### config.mk
export PLATFORM = ihp-sg13g2
export DESIGN_NAME = ucie_ctl_sb_tx_serializer
export DESIGN_NICKNAME = d
export VERILOG_FILES = /design/src/rtl/ucie_ctl_sb_tx_serializer.sv
export SDC_FILE = /design/constraint.sdc
export NUM_CORES = 1
export LEC_CHECK = 0
export BUFFER_PORTS_ARGS = -buffer_cell sg13g2_buf_2
export CORE_MARGIN = 24
export CORE_UTILIZATION = 55
export DETAILED_ROUTE_END_ITERATION = 12
export MAX_ROUTING_LAYER = Metal4
export PLACE_DENSITY = 0.83
export SLEW_MARGIN = 20
export SYNTH_ARGS = -nofsm -noshare
export SYNTH_HDL_FRONTEND = slang
export SYNTH_SLANG_ARGS = --single-unit
export TNS_END_PERCENT = 5
### constraint.sdc
create_clock -name i_clk -period 1.05 [get_ports i_clk]
set_input_delay 0.105 -clock i_clk [delete_from_list [all_inputs] [get_ports i_clk]]
set_output_delay 0.105 -clock i_clk [all_outputs]
set_load 0.02 [all_outputs]
### src/rtl/ucie_ctl_sb_tx_serializer.sv
// Sideband TX serializer: buffers one header/data packet and shifts 32-bit phases out on an NC-bit lane.
// Optional build macro UCIE_CTL_SB_TX_PARITY_EN inserts CP/DP parity into header bits 62/63 on capture.
module ucie_ctl_sb_tx_serializer #(
    parameter int NC = 8
) (
    input  logic          i_clk,
    input  logic          i_rst,
    input  logic [63:0]   i_header,
    input  logic [63:0]   i_data,
    input  logic [1:0]    i_buf_en,
    input  logic [1:0]    i_shift_load,
    input  logic [1:0]    i_phase_sel,
    output logic [NC-1:0] o_sb_tx_data,
    output logic          o_sb_tx_vld,
    output logic          o_done_shift
);

    localparam int         BEATS      = 32 / NC;
    localparam logic [2:0] BEATS_INIT = 3'(BEATS);

    logic [63:0] hdr_q,   hdr_d;
    logic [63:0] data_q,  data_d;
    logic [31:0] sreg_q,  sreg_d;
    logic [2:0]  beats_q, beats_d;
    logic        done_q,  done_d;
    logic [31:0] phase_word;

    // Loads always read the registered buffers, so a same-edge capture is not seen yet.
    always_comb begin
        phase_word = hdr_q[31:0];
        case (i_phase_sel)
            2'd0:    phase_word = hdr_q[31:0];
            2'd1:    phase_word = hdr_q[63:32];
            2'd2:    phase_word = data_q[31:0];
            default: phase_word = data_q[63:32];
        endcase
    end

    always_comb begin
        hdr_d   = hdr_q;
        data_d  = data_q;
        sreg_d  = sreg_q;
        beats_d = beats_q;
        done_d  = 1'b0;

        if (i_buf_en[0]) begin
`ifdef UCIE_CTL_SB_TX_PARITY_EN
            hdr_d[61:0] = i_header[61:0];
            hdr_d[62]   = ^i_header[61:0];
`else
            hdr_d = i_header;
`endif
        end
        if (i_buf_en[1]) begin
            data_d = i_data;
`ifdef UCIE_CTL_SB_TX_PARITY_EN
            hdr_d[63] = ^i_data;
`endif
        end

        case (i_shift_load)
            2'b01: begin
                sreg_d  = phase_word;
                beats_d = BEATS_INIT;
                done_d  = (BEATS_INIT == 3'd1);
            end
            2'b10: begin
                // The last beat stays on the lane data bits; only the counter drops to zero.
                if (beats_q > 3'd1) begin
                    sreg_d  = sreg_q >> NC;
                    beats_d = beats_q - 3'd1;
                    done_d  = (beats_q == 3'd2);
                end else if (beats_q == 3'd1) begin
                    beats_d = 3'd0;
                end
            end
            default: begin
            end
        endcase
    end

    always_ff @(posedge i_clk or negedge i_rst) begin
        if (!i_rst) begin
            hdr_q   <= '0;
            data_q  <= '0;
            sreg_q  <= '0;
            beats_q <= '0;
            done_q  <= 1'b0;
        end else begin
            hdr_q   <= hdr_d;
            data_q  <= data_d;
            sreg_q  <= sreg_d;
            beats_q <= beats_d;
            done_q  <= done_d;
        end
    end

    assign o_sb_tx_data = sreg_q[NC-1:0];
    assign o_sb_tx_vld  = (beats_q != 3'd0);
    assign o_done_shift = done_q;

endmodule

==> results of run 1 <==
## power breakdown
group	switching, mW	internal [mW]	total [mW]
sequential	0.300	9.23	9.53
clock	2.15	4.53	6.68
combinational	0.828	1.15	1.98
## what timing repair did
| action | CTS | global route |
|---|---|---|
| endpoints found under the hold margin | 133 | 0 |
| gates resized for setup | 2 | 8 |
| hold buffers | 131 | 0 |
| cloned | 0 | 0 |
| setup endpoints to repair | 2 | 19 |
| pin swaps | 0 | 5 |
| setup buffers | 0 | 6 |
## cell families after synthesis
group,Yosys count,share of synthesized area
flops,164,0.604
mux,161,0.268
buf+inv,77,0.0568
simple gates,54,0.0314
compound gates,39,0.0397
## worst min-delay path by stage
stage / from / end / slack, ns / cells past startpoint
2_1_floorplan: i_rst / beats_q[0] / 0.20 / 0
3_3_place_gp: sreg_q[30] / sreg_q[30] / 0.29 / 2
3_5_place_dp: sreg_q[25] / sreg_q[25] / 0.29 / 2
4_1_cts: i_buf_en[0] / hdr_q[19] / 0.03 / 2
5_1_grt: i_buf_en[0] / hdr_q[20] / 0.04 / 2
6_report: i_buf_en[0] / hdr_q[20] / 0.05 / 2
## cells in the final DEF, fill, tap and decap left out
| cell type | n |
|---|---|
| buf_1 | 38 |
| nor2b_1 | 2 |
| buf_16 | 16 |
| mux4_1 | 32 |
| buf_2 | 171 |
| a221oi_1 | 31 |
| nor3_1 | 1 |
| nor2_1 | 32 |
| or2_1 | 3 |
| mux2_1 | 129 |
| a21o_1 | 1 |
| dfrbpq_2 | 2 |
| nand2b_2 | 1 |
| nand3_1 | 1 |
| nand2_1 | 9 |
| inv_1 | 37 |
| a21oi_1 | 1 |
| inv_2 | 1 |
| buf_8 | 46 |
| dlygate4sd3_1 | 131 |
| buf_4 | 9 |
| o21ai_1 | 5 |
| nand2b_1 | 4 |
| a22oi_1 | 1 |
| nor2_2 | 1 |
| dfrbpq_1 | 162 |
## metal layers
layer / track usage / vias up
Metal1: - / 2703
Metal2: 0.280 / 2765
Metal3: 0.144 / 228
Metal4: 0.00486 / 0
Metal5: - / -
## state kept, by name, summed over array words and instances (netlist names)
name,flops
o_done_shift,1
data_q,64
beats_q,3
hdr_q,64
sreg_q,32
## worst max-delay path: cells and delay by family (launching register included)
kind,cells,cell delay [ns]
AOI/OAI and AO/OA,2,0.39
buffers and inverters,1,0.13
DFF,1,0.21
and+or+nand+nor,1,0.15
## area by class of cell
cell class	instances	area share
clock buffer	49	0.0806
clock inverter	4	0.00117
timing repair buffer	362	0.236
sequential	164	0.431
inverter	34	0.0100
multi-input combinational	254	0.242
## through the flow
stage,area (um^2),instances,TNS [ns],utilization
finish,18700,867,0,0.796
global route,18700,867,-0.0610,0.796
CTS,18600,861,0,0.793
detailed placement,14900,677,0,0.637
global placement,14900,677,0,0.637
floorplan,13300,495,0,-
==> tab_implementation.tex, run 1 <==
\begin{tabular}{lr}
\hline
Metric & Value \\
\hline
\multicolumn{2}{l}{\textbf{Synth}} \\
Post-synth design cell area & 13300 um\^{}2 \\
Count of unique library cells instantiated by Yosys & 23 \\
Most common cell in the netlist & dfrbpq\_1 \\
Proportion of synthesized chip area in sequential cells & 0.604 \\
Post-synthesis net count & 631 \\
Top cells by count, synth & dfrbpq\_1 (164), mux2\_1 (129), inv\_1 (33) \\
YS warnings & 1 \\
Average cell area after synthesis & 26.9 um\^{}2 \\
Top post-synthesis cells by area & dfrbpq\_1 (60\%), mux2\_1 (18\%), mux4\_1 (9.2\%) \\
Yosys top cell area share & 0.604 \\
Post-Synthesis Cells & 495 \\
Commonest register cell after synthesis & dfrbpq\_1 \\
Area leader, netlist & dfrbpq\_1 \\
Number of flip-flops and latches in the synthesized netlist & 164 \\
\multicolumn{2}{l}{\textbf{STA}} \\
Worst-case clock skew & 0.00944 ns \\
Worst slew margin & 0.910 \\
Final Slew Violations & 0 \\
Part of the cycle the worst path needs & 0.979 \\
Worst slew pin tran & 0.226 ns \\
Setup slack after layout & 0.0218 ns \\
Fin crit period & 1.03 ns \\
Final hold viol count & 0 \\
Worst Hold Margin & 0.0496 ns \\
Number of max-fanout violations in the final report & 1 \\
Setup repair after global routing missed its margin & true \\
Maximum operating frequency & 973 MHz \\
Setup-failing EPs final & 0 \\
\multicolumn{2}{l}{\textbf{Power and ir drop}} \\
Total power & 18.2 mW \\
Max IR drop VDD & 14.8 mV \\
Cell area power density & 974 nW/um\^{}2 \\
Leakage dissipation & 522 nW \\
\multicolumn{2}{l}{\textbf{Critical path}} \\
Startpoint Class & flop \\
Setup Crit Path Kind & flop to flop \\
Number of cell instances on the worst register-to-register path & 4 \\
Origin of the worst setup path & beats\_q[2] \\
Setup slack of the worst register-to-register path & 0.02 ns \\
Critical Path RT & 1.26 ns \\
Arrival time reported for the critical path endpoint & 1.24 ns \\
R2R Path End & sreg\_q[13] \\
Startpoint of the lowest-slack register-to-register path & beats\_q[2] \\
Critical path capture point type & flop \\
Maximum fanout along the worst path & 6 \\
Max stage delay cell, worst path & dfrbpq\_2 \\
Maximum cell stage delay along the critical path & 0.21 ns \\
Worst path cell trace & o21ai\_1 > nor2\_2 > buf\_2 > a221oi\_1 \\
Termination of the worst setup path & sreg\_q[13] \\
\multicolumn{2}{l}{\textbf{Layout}} \\
Area of the multi-input gates & 4510 um\^{}2 \\
Post-layout net count & 1001 \\
Antenna Cells & 0 \\
Layout-stage area growth over the synthesis result & 40.4\% \\
Filler cell count & 698 \\
Fraction of final layout cells sized beyond drive strength 1 & 0.285 \\
Sequential cell area in the final layout & 8040 um\^{}2 \\
\multicolumn{2}{l}{\textbf{Global routing}} \\
Residual overflow from global routing & 0 \\
Wire length of the first global-routing pass & 48.3 mm \\
Total global-route track usage & 0.143 \\
Pin count of the biggest net entering global routing & 17 \\
Initial antenna violation count & 0 \\
Number of global-route vias before repair & 6130 \\
\multicolumn{2}{l}{\textbf{Clock tree}} \\
Total clock sinks & 164 \\
CTS buffer count & 49 \\
Clock tree from TritonCTS & done \\
Clock Latency Late Sink & 0.37 ns \\
Clock transition at the registers of the reported paths & 0.03 ns \\
H-tree levels & 5 \\
Maximum root-to-sink buffer count & 3 \\
Clock root buffer & buf\_8 \\
\multicolumn{2}{l}{\textbf{Detailed routing}} \\
Number of DRC markers in iteration 0 & 374 \\
Detail Route Antenna Nets & 0 \\
Drt wl/cell & 37.7 um \\
Remaining design rule violation count & 0 \\
Wire length on Metal2 & 18.3 mm \\
1st-pass router iterations & 4 \\
Top routing layer used & Metal4 \\
Total Wirelength & 32.7 mm \\
Detailed-routed wire length on Metal3 & 12.5 mm \\
Metal4 Routed Length & 1.89 mm \\
Detailed-route vias per instance & 6.57 \\
Total vias in the final route & 5696 \\
\multicolumn{2}{l}{\textbf{Run status}} \\
Status & finished with violations \\
Violated checks & fanout limit \\
\multicolumn{2}{l}{\textbf{Hold path}} \\
Hold Path Class & input port to flop \\
\multicolumn{2}{l}{\textbf{Place}} \\
Final RePlAce weighted congestion & 0.678 \\
Dpl ws & 0.0256 ns \\
HPWL reported at the end of detailed placement & 21.0 mm \\
Buffers on Ports & 145 \\
\multicolumn{2}{l}{\textbf{Floorplan}} \\
Die Width & 203 um \\
Vert. Die Dim & 203 um \\
Area of the core & 23400 um\^{}2 \\
Die Outline Area & 41400 um\^{}2 \\
Number of well taps & 0 \\
Starting Density & 0.567 \\
I/O pin cnt & 146 \\
Placement row count & 40 \\
\multicolumn{2}{l}{\textbf{Flow run}} \\
MaxCap Viol Count & 0 \\
\hline
\end{tabular}
Note: power is estimated with default switching activity, not from simulation.
==> run 2: changes to the inputs <==
--- a/config.mk
+++ b/config.mk
@@ -7,10 +7,10 @@
 export LEC_CHECK = 0
 export BUFFER_PORTS_ARGS = -buffer_cell sg13g2_buf_2
 export CORE_MARGIN = 24
-export CORE_UTILIZATION = 55
+export CORE_UTILIZATION = 50
 export DETAILED_ROUTE_END_ITERATION = 12
 export MAX_ROUTING_LAYER = Metal4
-export PLACE_DENSITY = 0.83
+export PLACE_DENSITY = 0.8
 export SLEW_MARGIN = 20
 export SYNTH_ARGS = -nofsm -noshare
 export SYNTH_HDL_FRONTEND = slang
==> constraint.sdc (replaced) <==
create_clock -name i_clk -period 0.92 [get_ports i_clk]
set_input_delay 0.092 -clock i_clk [delete_from_list [all_inputs] [get_ports i_clk]]
set_output_delay 0.092 -clock i_clk [all_outputs]
set_load 0.02 [all_outputs]
==> tab_implementation.tex, run 2 (synthesized netlist as in run 1, its figures left out) <==
\begin{tabular}{lr}
\hline
Metric & Value \\
\hline
\multicolumn{2}{l}{\textbf{Floorplan}} \\
Die Width & 211 um (was 203 um) \\
Starting Density & 0.515 (was 0.567) \\
Number of well taps & 0 (unchanged) \\
Vert. Die Dim & 211 um (was 203 um) \\
I/O pin cnt & 146 (unchanged) \\
Die Outline Area & 44500 um\^{}2 (was 41400 um\^{}2) \\
Area of the core & 25800 um\^{}2 (was 23400 um\^{}2) \\
Placement row count & 42 (was 40) \\
\multicolumn{2}{l}{\textbf{Detailed routing}} \\
Number of DRC markers in iteration 0 & 460 (was 374) \\
Remaining design rule violation count & 0 (unchanged) \\
Detail Route Antenna Nets & 0 (unchanged) \\
Drt wl/cell & 39.9 um (was 37.7 um) \\
Wire length on Metal2 & 20.1 mm (was 18.3 mm) \\
Detailed-routed wire length on Metal3 & 12.6 mm (was 12.5 mm) \\
1st-pass router iterations & 4 (unchanged) \\
Metal4 Routed Length & 2.57 mm (was 1.89 mm) \\
Total vias in the final route & 5918 (was 5696) \\
Detailed-route vias per instance & 6.70 (was 6.57) \\
Total Wirelength & 35.3 mm (was 32.7 mm) \\
\multicolumn{2}{l}{\textbf{Critical path}} \\
Maximum fanout along the worst path & 8 (was 6) \\
Startpoint Class & flop (unchanged) \\
Arrival time reported for the critical path endpoint & 1.30 ns (was 1.24 ns) \\
Critical path capture point type & flop (unchanged) \\
Critical Path RT & 1.12 ns (was 1.26 ns) \\
Setup Crit Path Kind & flop to flop (unchanged) \\
\multicolumn{2}{l}{\textbf{STA}} \\
Maximum operating frequency & 905 MHz (was 973 MHz) \\
Setup slack after layout & -0.186 ns (was 0.0218 ns) \\
Setup repair after global routing missed its margin & true (unchanged) \\
Final hold viol count & 0 (unchanged) \\
Worst-case clock skew & 0.00814 ns (was 0.00944 ns) \\
Part of the cycle the worst path needs & 1.20 (was 0.979) \\
Setup-failing EPs final & 27 (was 0) \\
Worst slew margin & 0.902 (was 0.910) \\
Post-route setup TNS & -3.10 ns (was 0 ns) \\
Number of max-fanout violations in the final report & 1 (unchanged) \\
Worst slew pin tran & 0.246 ns (was 0.226 ns) \\
Fin crit period & 1.11 ns (was 1.03 ns) \\
Final Slew Violations & 0 (unchanged) \\
\multicolumn{2}{l}{\textbf{Clock tree}} \\
Maximum root-to-sink buffer count & 3 (unchanged) \\
CTS buffer count & 49 (unchanged) \\
Clock transition at the registers of the reported paths & 0.03 ns (about the same) \\
H-tree levels & 5 (unchanged) \\
Total clock sinks & 164 (unchanged) \\
Clock tree from TritonCTS & done (unchanged) \\
Clock Latency Late Sink & 0.37 ns (about the same) \\
Clock root buffer & buf\_8 (unchanged) \\
\multicolumn{2}{l}{\textbf{Global routing}} \\
Number of global-route vias before repair & 6368 (was 6130) \\
Residual overflow from global routing & 0 (unchanged) \\
Initial antenna violation count & 0 (unchanged) \\
Wire length of the first global-routing pass & 51.8 mm (was 48.3 mm) \\
Pin count of the biggest net entering global routing & 17 (unchanged) \\
Total global-route track usage & 0.144 (was 0.143) \\
\multicolumn{2}{l}{\textbf{Layout}} \\
Antenna Cells & 0 (unchanged) \\
Share of the core filled with cells in the final layout & 0.732 (was 0.796) \\
Count of placed standard cells in the final layout, fillers left out & 883 (was 867) \\
Highest-count cells in the layout ignoring fill and taps & buf\_2 (166), dfrbpq\_1 (164), dlygate4sd3\_1 (129), mux2\_1 (128), buf\_1 (52) (was buf\_2 (171), dfrbpq\_1 (162), dlygate4sd3\_1 (131), mux2\_1 (129), buf\_8 (46)) \\
Layout-stage area growth over the synthesis result & 42.3\% (was 40.4\%) \\
Most frequent standard cell in the layout excluding fill and tap cells & buf\_2 (unchanged) \\
Post-layout net count & 1017 (was 1001) \\
Fin area & 18900 um\^{}2 (was 18700 um\^{}2) \\
Top flop regs & data\_q (64), hdr\_q (64), sreg\_q (32) (unchanged) \\
Fraction of final layout cells sized beyond drive strength 1 & 0.282 (was 0.285) \\
\multicolumn{2}{l}{\textbf{Power and ir drop}} \\
Clock power frac & 0.364 (was 0.367) \\
Net switching fraction of the power & 0.182 (was 0.180) \\
Cell area power density & 1100 nW/um\^{}2 (was 974 nW/um\^{}2) \\
Max IR drop VDD & 26.4 mV (was 14.8 mV) \\
Leakage dissipation & 657 nW (was 522 nW) \\
Logic pwr share & 0.115 (was 0.109) \\
Internal power & 17.1 mW (was 14.9 mW) \\
Sw Pwr & 3.81 mW (was 3.28 mW) \\
Sequential cell fraction of total power & 0.521 (was 0.524) \\
\multicolumn{2}{l}{\textbf{Hold path}} \\
Hold Path Class & input port to flop (unchanged) \\
\multicolumn{2}{l}{\textbf{Place}} \\
Final RePlAce weighted congestion & 0.640 (was 0.678) \\
Instance area after placement & 15200 um\^{}2 (was 14900 um\^{}2) \\
Dpl ws & -0.424 ns (was 0.0256 ns) \\
Buffers on Ports & 145 (unchanged) \\
HPWL reported at the end of detailed placement & 21.8 mm (was 21.0 mm) \\
Inst Count DP & 695 (was 677) \\
\multicolumn{2}{l}{\textbf{Flow run}} \\
MaxCap Viol Count & 0 (unchanged) \\
\multicolumn{2}{l}{\textbf{Run status}} \\
Violated checks & fanout limit, setup timing (was fanout limit) \\
Status & finished with violations (unchanged) \\
\hline
\end{tabular}
[run 2: changes by cell type in the layout (fill, tap and decap cells not counted), sizes merged]
cell | previous run | this run
buf | 280 | 298
dlygate4sd3 | 131 | 129
[run 2: area by class of cell]
cell class	count	area (um^2)
repair buffers	378	4660
fillers	877	6910
clock buffers	49	1500
flip-flops and latches	164	8030
clock inverters	4	21.8
multi-input cells	254	4510
inverters	34	187
[run 2: worst paths after layout]
path	from	endpoint	slack, ns	depth (start not counted)
max	beats_q[2]	sreg_q[3]	-0.19	6
min	i_shift_load[1]	o_done_shift	0.07	4
max reg2reg	beats_q[2]	sreg_q[3]	-0.19	6
min reg2reg	sreg_q[26]	sreg_q[26]	0.31	2
max in group asynchronous	i_rst	data_q[41]	0.42	3
min in group asynchronous	i_rst	sreg_q[22]	0.10	2
[run 2: metrics by stage]
step	power (mW)	hold slack [ns]
after floorplan	12.0	0.189
after global placement	12.7	0.280
after detailed placement	12.8	0.281
after CTS	20.6	0.00286
after global routing	21.4	0.0501
final	20.9	0.0719
[run 2: power by group through the flow]
stage | clock, mW | sequential [mW] | combinational [mW]
5_1_grt | 7.92 | 10.9 | 2.54
4_1_cts | 7.50 | 10.8 | 2.26
3_3_place_gp | 0 | 10.9 | 1.79
3_5_place_dp | 0 | 10.9 | 1.87
6_report | 7.61 | 10.9 | 2.40
2_1_floorplan | 0 | 10.8 | 1.19
[run 2: worst max-delay path, stage by stage, from the launching register on]
cell and delay [ns]:
dfrbpq_1 0.18, buf_1 0.07, o21ai_1 0.13, buf_4 0.16, nor2_2 0.08, buf_4 0.11
a221oi_1 0.20
[run 2: what timing repair did]
| item | 4_1_cts | 5_1_grt |
|---|---|---|
| pin swaps | 11 | 7 |
| gates resized for setup | 7 | 4 |
| endpoints found under the setup margin | 24 | 33 |
| setup buffers | 3 | 3 |
| hold endpoints to repair | 128 | 1 |
| hold buffers | 128 | 1 |
[run 2: metal layers]
layer | GRT usage | vias to the layer above | part of all wire
Metal1 | - | 2737 | -
Metal2 | 0.290 | 2896 | 0.57
Metal3 | 0.133 | 285 | 0.36
Metal4 | 0.0116 | 0 | 0.073
Metal5 | - | - | 0
